**src/rtl/up_time_cnt_pkg.sv**
```systemverilog
// Shared definitions for the MM:SS time counters: run-control state
// encoding and default digit moduli. The display mux and the countdown
// timer use the same constants.
package up_time_cnt_pkg;

  typedef enum logic [1:0] {
    ST_IDLE   = 2'd0,
    ST_RUN    = 2'd1,
    ST_PAUSED = 2'd2,
    ST_DONE   = 2'd3
  } state_t;

  localparam int DIGIT_MOD_UNITS = 10;
  localparam int SEC_T_MOD_DEF   = 6;
  localparam int MIN_T_MOD_DEF   = 10;
  localparam int DIGIT_BITS_DEF  = 4;

  // Highest legal value of a modulo-N digit
  function automatic int mod_max(input int modulo);
    return modulo - 1;
  endfunction

endpackage

```
**src/rtl/up_time_cnt_cnt.sv**
```systemverilog
// up_cnt: generic modulo-MOD up counter digit with carry in/out.
// CE advances the digit and wraps it to 0 after MOD-1. CEO is high when CE
// arrives while the digit sits at MOD-1.
// HOLD blocks the register update but leaves CEO alone. This lets the
// parent freeze the whole chain on the terminal tick while still seeing
// the carry out of the top digit.
// CLR is a synchronous clear and takes priority over counting.
module up_cnt
  import up_time_cnt_pkg::*;
#(
  parameter int MOD   = DIGIT_MOD_UNITS,
  parameter int WIDTH = DIGIT_BITS_DEF
) (
  input  logic             CLK,
  input  logic             CLR,
  input  logic             CE,
  input  logic             HOLD,
  output logic [WIDTH-1:0] Q,
  output logic             CEO
);

  localparam logic [WIDTH-1:0] LAST = WIDTH'(mod_max(MOD));
  localparam logic [WIDTH-1:0] ONE  = WIDTH'(1);

  logic [WIDTH-1:0] count;
  logic             at_last;

  assign at_last = (count == LAST);
  assign CEO     = CE & at_last;
  assign Q       = count;

  // Digit register: clear wins, then wrap or increment on enable
  always_ff @(posedge CLK) begin
    if (CLR) begin
      count <= '0;
    end else if (CE && !HOLD) begin
      if (at_last) begin
        count <= '0;
      end else begin
        count <= count + ONE;
      end
    end
  end

endmodule

```
**src/rtl/up_time_cnt.sv**
```systemverilog
// up_time_cnt: count-up MM:SS stopwatch.
// Four cascaded up_cnt digits advance on the 1 Hz CE tick while the
// run-control FSM is in RUN. START, STOP and ZERO are single-cycle pulses.
// Build option UP_TIME_CNT_WRAP_EN: when it is defined, the terminal tick
// wraps the digits to 00:00 and the counter keeps running. When it is
// undefined, the digits hold at maximum and the FSM enters DONE.
module up_time_cnt
  import up_time_cnt_pkg::*;
#(
  parameter int MIN_T_MOD  = MIN_T_MOD_DEF,
  parameter int SEC_T_MOD  = SEC_T_MOD_DEF,
  parameter int DIGIT_BITS = DIGIT_BITS_DEF
) (
  input  logic                  CLK,
  input  logic                  CLR,
  input  logic                  CE,
  input  logic                  START,
  input  logic                  STOP,
  input  logic                  ZERO,
  output logic [DIGIT_BITS-1:0] SEC_U,
  output logic [DIGIT_BITS-1:0] SEC_T,
  output logic [DIGIT_BITS-1:0] MIN_U,
  output logic [DIGIT_BITS-1:0] MIN_T,
  output logic                  RUNNING,
  output logic                  DONE,
  output logic                  CEO
);

  state_t state;
  state_t state_next;

  logic en;
  logic clr_digits;
  logic hold;
  logic terminal;
  logic co_su;
  logic co_st;
  logic co_mu;
  logic co_mt;

  // Counting depends on the registered state, so a CE in the same cycle as
  // START is ignored and a CE in the same cycle as STOP still counts
  assign en         = (state == ST_RUN) & CE;
  assign clr_digits = CLR | ZERO;

  // The carry out of the top digit is exactly en & (all digits at max)
  assign terminal = co_mt;
  assign CEO      = terminal;

`ifdef UP_TIME_CNT_WRAP_EN
  assign hold = 1'b0;
`else
  assign hold = terminal;
`endif

  up_cnt #(.MOD(DIGIT_MOD_UNITS), .WIDTH(DIGIT_BITS)) u_sec_u (
    .CLK(CLK), .CLR(clr_digits), .CE(en), .HOLD(hold), .Q(SEC_U), .CEO(co_su)
  );

  up_cnt #(.MOD(SEC_T_MOD), .WIDTH(DIGIT_BITS)) u_sec_t (
    .CLK(CLK), .CLR(clr_digits), .CE(co_su), .HOLD(hold), .Q(SEC_T), .CEO(co_st)
  );

  up_cnt #(.MOD(DIGIT_MOD_UNITS), .WIDTH(DIGIT_BITS)) u_min_u (
    .CLK(CLK), .CLR(clr_digits), .CE(co_st), .HOLD(hold), .Q(MIN_U), .CEO(co_mu)
  );

  up_cnt #(.MOD(MIN_T_MOD), .WIDTH(DIGIT_BITS)) u_min_t (
    .CLK(CLK), .CLR(clr_digits), .CE(co_mu), .HOLD(hold), .Q(MIN_T), .CEO(co_mt)
  );

  // Run-control state register with synchronous reset
  always_ff @(posedge CLK) begin
    if (CLR) begin
      state <= ST_IDLE;
    end else begin
      state <= state_next;
    end
  end

  // Next state and status flags; ZERO beats STOP, and STOP beats START
  always_comb begin
    state_next = state;
    RUNNING    = 1'b0;
    DONE       = 1'b0;
    if (ZERO) begin
      state_next = ST_IDLE;
    end else begin
      case (state)
        ST_IDLE: begin
          if (!STOP && START) state_next = ST_RUN;
        end
        ST_RUN: begin
`ifdef UP_TIME_CNT_WRAP_EN
          if (STOP) state_next = ST_PAUSED;
`else
          if (terminal) state_next = ST_DONE;
          else if (STOP) state_next = ST_PAUSED;
`endif
        end
        ST_PAUSED: begin
          if (!STOP && START) state_next = ST_RUN;
        end
        ST_DONE: begin
          state_next = ST_DONE;
        end
        default: state_next = ST_IDLE;
      endcase
    end
    RUNNING = (state == ST_RUN);
`ifdef UP_TIME_CNT_WRAP_EN
    DONE = 1'b0;
`else
    DONE = (state == ST_DONE);
`endif
  end

endmodule

```
**config.mk**
```make
export PLATFORM = asap7
export DESIGN_NAME = up_time_cnt
export DESIGN_NICKNAME = d
export VERILOG_FILES = /design/src/rtl/up_time_cnt_pkg.sv /design/src/rtl/up_time_cnt_cnt.sv /design/src/rtl/up_time_cnt.sv
export SDC_FILE = /design/constraint.sdc
export NUM_CORES = 1
export LEC_CHECK = 0
export ABC_AREA = 1
export ABC_CLOCK_PERIOD_IN_PS = 350
export BUFFER_PORTS_ARGS = -buffer_cell BUFx2_ASAP7_75t_R
export CAP_MARGIN = 10
export CORE_MARGIN = 1.2
export CORE_UTILIZATION = 35
export CORNER = WC
export CTS_CLUSTER_DIAMETER = 20
export DETAILED_ROUTE_END_ITERATION = 12
export HOLD_SLACK_MARGIN = 12.0
export PLACE_DENSITY = 0.68
export SLEW_MARGIN = 20
export SYNTH_ARGS = -nofsm -noshare
export SYNTH_HDL_FRONTEND = slang
export SYNTH_SLANG_ARGS = --single-unit
```
**constraint.sdc**
```tcl
# times in ps, capacitances in fF
create_clock -name CLK -period 350 [get_ports CLK]
set_clock_uncertainty 5 [all_clocks]
set_input_delay 17.5 -clock CLK [delete_from_list [all_inputs] [get_ports CLK]]
set_output_delay 17.5 -clock CLK [all_outputs]
set_load 5 [all_outputs]
```
==> results of run 1 <==
per-layer routing:
layer	share of wire	track usage
M6	0	0
M5	0.039	0.01875
M7	0	0
M4	0.077	0.01802
M2	0.40	0.09924
M3	0.48	0.09573
synth_stat cells (3+ instances only):
library cell	instances
NOR2x1	20
DFFHQNx1	18
NAND2x1	18
AOI21x1	17
INVx1	17
OAI21x1	10
OA21x2	8
INVx3	7
XOR2x2	6
INVx2	5
NOR2x2	5
AND2x2	4
AND3x1	4
NAND3x1	4
NAND2x2	3
power groups by stage:
stage | Combinational, uW | Clock, uW | Sequential, uW
after global routing | 7.28 | 23.2 | 48.0
final | 6.94 | 21.2 | 48.0
after CTS | 6.93 | 21.9 | 48.0
after floorplan | 3.28 | 0 | 50.1
after global placement | 5.59 | 0 | 50.1
after detailed placement | 5.62 | 0 | 50.1
area by class of cell:
class	count	area (um^2)
clock buffers	3	0.2187
fillers	274	23.37
inverters	30	1.720
multi-input cells	105	11.78
flip-flops and latches	18	5.249
well taps	52	1.516
repair buffers	83	6.561
per-stage QoR:
stage	utilization	setup TNS (ps)	cells	hold slack, ps
CTS	0.5197	-348.0	284	12.06
global placement	0.4844	-77.42	265	56.76
floorplan	-	-588.1	155	25.43
global route	0.5364	-782.8	291	13.93
detailed placement	0.4844	-118.6	265	57.20
finish	0.5364	-484.4	291	12.62
worst max-delay path, stage by stage (launching register included):
cell and delay, ps:
DFFHQNx1 98, INVx3 17, NOR2x1 17, NAND2x1 24
BUFx2 34, BUFx3 28, INVx2 19, NAND2x1 19
AOI21x1 27, BUFx3 41, NAND2x1 18, AOI21x1 17
registers in the layout, summed over array words and instances (netlist names):
register,count
u_min_t.Q,4
u_sec_u.Q,4
u_sec_t.Q,4
state,2
u_min_u.Q,4
repair_timing:
item,4_1_cts,5_1_grt
hold buffers,8,0
endpoints found under the setup margin,16,19
gates resized for setup,12,6
cloned,0,0
hold endpoints to repair,6,0
setup buffers,9,7
pin swaps,16,8
logic make-up (layout without fill, tap and decap cells):
logic type,Yosys count,count (layout),share of synthesized area
xor+xnor,6,6,0.05222
compound gates,38,38,0.2310
flops,18,18,0.2848
buf+inv,32,116,0.09652
simple gates,61,61,0.3354
path summary, 6_finish.rpt:
check               start           end  depth (start not counted)
min                   CLR  u_sec_u.Q[0]                          5
max reg2reg  u_sec_t.Q[3]  u_min_u.Q[2]                         11
max          u_sec_t.Q[3]  u_min_u.Q[2]                         11
min reg2reg  u_min_t.Q[2]  u_min_t.Q[2]                          3
==> flow_summary_export.csv, run 1 <==
group,metric,value,unit
detailed_routing,wl_m2,135,um
place,dpl_cell_area,24.42,um^2
synth,yosysWarnings,1,
detailed_routing,drt_wl_total,337,um
synth,synth_area,18.43,um^2
die,die-area,93.24,um^2
run,drv_cap,0,
detailed_routing,viasPerCell,5.100,
timing,post-route-period-util,1.105,
power_and_ir_drop,finalPower,76.15,uW
final_layout,drive_gt1_frac,0.5690,
worst_setup_path,crit_required,390,ps
timing,final_hold_viol_count,0,
run_status,status,"finished, violations left",
synth,ys.flop_type,"DFFHQNx1",
worst_setup_path,setup.worst_path.end_class,"flip-flop",
timing,relSlewSlack,0.5185,
clock_tree,cts_buffer_depth,2,
synth,ys_seq_area_frac,0.2848,
grt,grt_first_pass_wirelength,566,um
power_and_ir_drop,p_leak,0.4354,uW
timing,report.final.slew_viol_count,0,
detailed_routing,dr.pass1.iters,2,
final_layout,antenna_cells,0,
clock_tree,h-tree-depth,1,
power_and_ir_drop,combPwrFrac,0.091,
final_layout,layout_commonest_cell,"BUFx2",
clock_tree,cts.sinks,18,
final_layout,area_growth,46.76,%
worst_setup_path,cp_max_fo,4,
synth,yosys.area.top_type,"DFFHQNx1",
place,gp_congestion,0.5023,
worst_setup_path,critPathLaunchType,"flip-flop",
worst_setup_path,r2r_slack,-37,ps
detailed_routing,detail-route-antenna-nets,0,
grt,grt_pass1_vias,1443,
synth,syn_inst,155,
power_and_ir_drop,switching_share,0.2377,
place,port_buffers,24,
place,dpl.hpwl,271.1,um
final_layout,layout_common_cells,"75 x BUFx2, 18 x DFFHQNx1, 17 x NOR2x1, 17 x NAND2x1, 17 x AOI21x1",
die,die_h,9.656,um
worst_setup_path,cp.arrival,427,ps
die,ios,25,
power_and_ir_drop,switching_power,18.10,uW
final_layout,final_cell_area,27.05,um^2
timing,rsz0062_at_grt,"true",
power_and_ir_drop,ir_drop,0.8319,mV
final_layout,fin_nets,247,
detailed_routing,routedWlPerCell,1.158,um
detailed_routing,wl_m4,26,um
clock_tree,cts_tree,"built",
worst_setup_path,criticalPathCategory,"flip-flop to flip-flop",
clock_tree,clk_pin_slew,48,ps
detailed_routing,vias,1484,
die,rows,26,
detailed_routing,drc,0,
synth,syn_avg_cell_area,0.1189,um^2
clock_tree,worstSkewPairLatency,66,ps
detailed_routing,wl_m3,162,um
grt,grt_usage,0.04778,
synth,ys_types,22,
grt,grt_max_degree,10,
timing,max_freq,2586,MHz
clock_tree,clock-root-buffer,"BUFx2",
run_status,violations,"setup timing",
clock_tree,cts_buffers,3,
synth,synthTopCellsByArea,"DFFHQNx1 28%, AOI21x1 11%, NOR2x1 9.5%, NAND2x1 8.5%, OAI21x1 6.3%",
synth,postSynthNetCount,161,
detailed_routing,drt_iter0_markers,10,
grt,overflow,0,
die,initial_utilization,0.3655,
min_path,hp-class,"input pin to flip-flop",
timing,finalSetupViolations,19,
power_and_ir_drop,seqPwrFrac,0.630,
power_and_ir_drop,power_frac_clock,0.279,
power_and_ir_drop,p_int,57.61,uW
place,place_ws,-14.61,ps
timing,finalWorstSetupSlack,-36.72,ps
synth,async_flop_share,0,
die,dieWidth,9.656,um
synth,synth_top_area_frac,0.2848,
synth,ys_ff_latch,18,
die,core,50.42,um^2
power_and_ir_drop,cellPowerDensity,2816,nW/um^2
timing,tightest_slew,154.1,ps
timing,min_period,386.7,ps
(Power assumes the default switching activity.)
==> inputs of run 2 (changes only) <==
--- a/config.mk
+++ b/config.mk
@@ -16,6 +16,7 @@
 export DETAILED_ROUTE_END_ITERATION = 12
 export HOLD_SLACK_MARGIN = 12.0
 export PLACE_DENSITY = 0.68
+export SETUP_SLACK_MARGIN = 20.0
 export SLEW_MARGIN = 20
 export SYNTH_ARGS = -nofsm -noshare
 export SYNTH_HDL_FRONTEND = slang
==> run 2 against run 1 <==
Against the previous run:
- the flow still finishes with violations (setup timing)
- clock power barely moved
- sequential share of layout area fell by 0.90 points
- flip-flop and latch count did not move
- first-iteration DRC count fell by 10%
- count of clock-buffer cells in the layout did not move
- critical endpoint is now CEO
- maximum frequency rose by 1.2%
==> flow_summary_export.csv, run 2 (synthesis results as in run 1) <==
group,metric,value,unit
run_status,status,"finished, violations left",
run_status,violations,"setup timing",
detailed_routing,routedWlPerCell,1.164,um
die,die-area,93.24,um^2
grt,grt_max_degree,10,
worst_setup_path,crit_required,328,ps
place,place_ws,-13.53,ps
timing,holdWs,13.34,ps
timing,rsz0062_at_grt,"true",
die,dieWidth,9.656,um
worst_setup_path,cp.arrival,359,ps
power_and_ir_drop,switching_share,0.2396,
place,port_buffers,24,
min_path,worstHoldStart,"STOP",
grt,grt_pass1_vias,1481,
detailed_routing,drc,0,
detailed_routing,drt_wl_total,348,um
timing,setup_tns,-336.1,ps
timing,post-route-period-util,1.091,
clock_tree,worstSkewPairLatency,66,ps
power_and_ir_drop,ir_drop,0.9209,mV
final_layout,area_growth,53.88,%
final_layout,fin_nets,255,
die,die_h,9.656,um
timing,tightest_slew,158.9,ps
clock_tree,cts_tree,"built",
worst_setup_path,timing.rr.end,"u_sec_u.Q[0]",
place,dpl_cell_area,24.49,um^2
die,core,50.42,um^2
grt,grt_first_pass_wirelength,592,um
worst_setup_path,rr_worst_depth,10,
timing,finalSetupViolations,19,
timing,min_period,382.0,ps
worst_setup_path,regToRegStartpoint,"u_sec_t.Q[3]",
power_and_ir_drop,switching_power,18.25,uW
detailed_routing,drt_iter0_markers,9,
power_and_ir_drop,seqPwrFrac,0.630,
timing,report.final.slew_viol_count,0,
detailed_routing,viasPerCell,5.080,
final_layout,layout_common_cells,"75 x BUFx2, 18 x DFFHQNx1, 17 x AOI21x1",
final_layout,drive_gt1_frac,0.6032,
timing,finalWorstSetupSlack,-31.99,ps
clock_tree,cts.sinks,18,
power_and_ir_drop,power_frac_clock,0.281,
min_path,hp-class,"input pin to flip-flop",
clock_tree,cts_buffers,3,
die,ios,25,
worst_setup_path,r2r_slack,-29,ps
min_path,hold_end,"state[0]",
grt,grt_usage,0.05008,
power_and_ir_drop,p_int,57.45,uW
final_layout,layout_commonest_cell,"BUFx2",
worst_setup_path,setup.worst_path.end_class,"output port",
run,drv_cap,0,
clock_tree,clock-root-buffer,"BUFx2",
timing,max_freq,2618,MHz
worst_setup_path,criticalPathCategory,"flip-flop to output port",
place,gp_congestion,0.5003,
final_layout,antenna_cells,0,
timing,final_hold_viol_count,0,
detailed_routing,wl_m4,25,um
die,rows,26,
die,initial_utilization,0.3655,
detailed_routing,detail-route-antenna-nets,0,
timing,relSlewSlack,0.5034,
detailed_routing,wl_m2,143,um
clock_tree,h-tree-depth,1,
power_and_ir_drop,combPwrFrac,0.089,
power_and_ir_drop,p_leak,0.4799,uW
detailed_routing,dr.pass1.iters,2,
min_path,worstHoldPathCells,5,
detailed_routing,wl_m3,165,um
grt,overflow,0,
final_layout,final_cell_area,28.36,um^2
place,dpl.hpwl,267.1,um
worst_setup_path,critPathLaunchType,"flip-flop",
detailed_routing,vias,1519,
clock_tree,clk_pin_slew,49,ps
final_layout,final_util,0.5625,
worst_setup_path,cp_max_fo,2,
clock_tree,cts_buffer_depth,2,
power_and_ir_drop,cellPowerDensity,2686,nW/um^2
run 2: metrics by stage:
step,total power (uW),instances
CTS,76.42,295
finish,76.18,299
global route,78.16,299
detailed placement,55.61,267
global placement,55.60,267
floorplan,53.42,155
run 2: final cells by class:
type	count	area, um^2
fillers	268	22.06
multi-input cells	105	12.01
repair buffers	91	7.640
flip-flops and latches	18	5.249
inverters	30	1.720
well taps	52	1.516
clock buffers	3	0.2187
run 2: worst max path at each step:
stage / startpoint / endpoint / slack [ps] / cells past startpoint
6_report: u_sec_t.Q[3] / CEO / -32 / 8
5_1_grt: u_sec_t.Q[3] / CEO / -48 / 8
4_1_cts: u_sec_u.Q[1] / CEO / -31 / 8
3_5_place_dp: state[1] / u_sec_t.Q[2] / -14 / 8
3_3_place_gp: u_sec_t.Q[3] / u_sec_u.Q[0] / -13 / 9
2_1_floorplan: state[0] / u_sec_u.Q[0] / -55 / 8
run 2: layer usage:
layer,track usage,up-vias,share of wire
M7,0,-,0
M6,0,0,0
M5,0.01782,0,0.037
M4,0.01622,16,0.072
M3,0.1013,54,0.47
M2,0.1069,782,0.41
M1,-,667,-
run 2: worst max-delay path: stages (launching register included):
cell	delay (ps)
DFFHQNx1	99
INVx3	19
NOR2x1	17
NAND2x1	33
NOR2x2	29
NAND2x2	21
BUFx6f	27
NOR2x2	14
BUFx6f	32
run 2: power by group through the flow:
| stage | clock (uW) | combinational [uW] | sequential, uW |
|---|---|---|---|
| floorplan | 0 | 3.28 | 50.1 |
| global placement | 0 | 5.52 | 50.1 |
| detailed placement | 0 | 5.52 | 50.1 |
| CTS | 21.7 | 6.79 | 48.0 |
| global route | 23.1 | 7.14 | 48.0 |
| finish | 21.4 | 6.79 | 48.0 |
run 2: timing repair:
item / 4_1_cts / 5_1_grt
setup buffers: 18 / 4
pin swaps: 21 / 18
gates resized for setup: 23 / 17
hold endpoints to repair: 6 / 0
hold buffers: 7 / 0
endpoints found under the setup margin: 19 / 21
==> inputs of run 3 (changes only) <==
--- a/config.mk
+++ b/config.mk
@@ -15,6 +15,7 @@
 export CTS_CLUSTER_DIAMETER = 20
 export DETAILED_ROUTE_END_ITERATION = 12
 export HOLD_SLACK_MARGIN = 12.0
+export MAX_ROUTING_LAYER = M5
 export PLACE_DENSITY = 0.68
 export SETUP_SLACK_MARGIN = 20.0
 export SLEW_MARGIN = 20
==> run 3 against run 2 <==
Against the previous run:
- the flow still finishes with violations (setup timing)
- count of clock-buffer cells in the layout unchanged
- sequential power about the same
- combinational power increased by 1%
- first-iteration DRC count rose to 2.8 times the previous value
- maximum frequency grew 0.15%
- critical path type unchanged
- worst setup slack better by 0.58 ps
- clock power is essentially flat
- routed wire length is 0.57% higher
==> flow_summary_export.csv, run 3 (synthesis results as in run 1) <==
group,metric,value,unit
final_layout,final.fill_count,270,
clock_tree,clk_pin_slew,47,ps
run_status,violations,"setup timing",
power_and_ir_drop,finalPower,76.13,uW
timing,final_hold_viol_count,0,
final_layout,layout_commonest_cell,"BUFx2",
grt,grt_max_degree,10,
timing,relSlewSlack,0.5223,
run_status,status,"finished, violations left",
timing,finalSetupViolations,19,
detailed_routing,detail-route-antenna-nets,0,
detailed_routing,vias,1526,
worst_setup_path,criticalPathCategory,"flip-flop to output port",
timing,max_freq,2622,MHz
final_layout,multi_input_area,12.07,um^2
worst_setup_path,crit_path_frequent_cell,"NOR2x2",
worst_setup_path,cp.arrival,359,ps
detailed_routing,drc,0,
detailed_routing,viasPerCell,5.104,
clock_tree,worstSkewPairLatency,66,ps
grt,grt_usage,0.06323,
min_path,hp-class,"input pin to flip-flop",
final_layout,area_growth,53.17,%
detailed_routing,dr.pass1.iters,2,
detailed_routing,routedWlPerCell,1.171,um
place,dpl.hpwl,271.7,um
worst_setup_path,setup.worst_path.end_class,"output port",
place,port_buffers,24,
power_and_ir_drop,ir_drop,0.9406,mV
die,rows,26,
timing,setup_tns,-349.4,ps
grt,grt_pass1_vias,1477,
final_layout,fin_nets,255,
timing,min_period,381.4,ps
die,dieWidth,9.656,um
clock_tree,cts.sinks,18,
die,initial_utilization,0.3655,
detailed_routing,drt_wl_total,350,um
worst_setup_path,cp_cell_sequence,"INVx3 -> NOR2x2 -> NAND2x2 -> NOR2x2 -> NAND2x2 -> BUFx6f -> NOR2x2 -> BUFx6f",
clock_tree,cts_buffers,3,
grt,overflow,0,
die,ios,25,
power_and_ir_drop,p_leak,0.4697,uW
timing,post-route-period-util,1.090,
worst_setup_path,cp_max_fo,2,
final_layout,drive_gt1_frac,0.6113,
place,gp_congestion,0.5584,
run,drv_cap,0,
die,die_h,9.656,um
worst_setup_path,cp_slowest_cell,"DFFHQNx1",
worst_setup_path,max_stage_delay,99,ps
clock_tree,cts_tree,"built",
final_layout,ff_latch_area,5.249,um^2
timing,finalWorstSetupSlack,-31.41,ps
timing,tightest_slew,152.9,ps
clock_tree,cts_buffer_depth,2,
detailed_routing,drt_iter0_markers,25,
final_layout,layout_common_cells,"75 x BUFx2, 18 x DFFHQNx1, 17 x AOI21x1",
clock_tree,clock-root-buffer,"BUFx2",
clock_tree,h-tree-depth,1,
worst_setup_path,crit_required,328,ps
timing,rsz0062_at_grt,"true",
final_layout,antenna_cells,0,
timing,report.final.slew_viol_count,0,
grt,grt_first_pass_wirelength,585,um
die,die-area,93.24,um^2
die,core,50.42,um^2
worst_setup_path,critPathLaunchType,"flip-flop",
power_and_ir_drop,cellPowerDensity,2697,nW/um^2
[run 3: layout make-up]
class	count	area share
clock buffer	3	0.007748
inverter	30	0.06147
multi-input combinational	105	0.4277
sequential	18	0.1860
timing repair buffer	91	0.2634
tap	52	0.05372
[run 3: power by group]
group | switching (uW) | internal [uW] | leakage, uW
Clock | 14.3 | 6.95 | 0.00283
Combinational | 3.62 | 2.82 | 0.422
Sequential | 0.171 | 47.8 | 0.0452
[run 3: layer usage]
layer | up-vias | global-route usage | wire length [um]
M2 | 783 | 0.1081 | 138
M6 | 0 | - | 0
M1 | 667 | - | -
M3 | 61 | 0.09712 | 174
M5 | 0 | 0.01922 | 14
M7 | - | - | 0
M4 | 15 | 0.01081 | 23
[run 3: repair_timing]
item / in CTS / in global routing
hold endpoints to repair: 6 / 0
endpoints found under the setup margin: 19 / 21
setup buffers: 16 / 6
hold buffers: 8 / 0
pin swaps: 30 / 11
resized for setup: 25 / 16
[run 3: per-stage QoR]
step | setup WS, ps | hold slack [ps] | area (um^2) | util | instances
5_1_grt | -49.79 | 14.65 | 28.23 | 0.5599 | 299
3_3_place_gp | -12.89 | 57.13 | 24.49 | 0.4858 | 267
3_5_place_dp | -14.35 | 58.73 | 24.49 | 0.4858 | 267
2_1_floorplan | -55.01 | 25.43 | 18.66 | - | 155
6_report | -31.41 | 15.70 | 28.23 | 0.5599 | 299
4_1_cts | -33.17 | 13.10 | 27.24 | 0.5402 | 294
[run 3: worst max-delay path, delay by kind of cell (launching register included)]
kind                   cells  cell delay, ps
AND/OR/NAND/NOR            5             110
flip-flops                 1              99
buffers and inverters      3              82
[run 3: path summary, 6_finish.rpt]
path	from	cells after the start	to	slack, ps
worst min register to register	u_min_t.Q[2]	3	u_min_t.Q[2]	115
worst max register to register	u_min_u.Q[1]	10	u_sec_u.Q[0]	-31
worst min-delay path	CLR	4	u_sec_t.Q[1]	16
worst max-delay path	u_min_u.Q[1]	8	CEO	-31
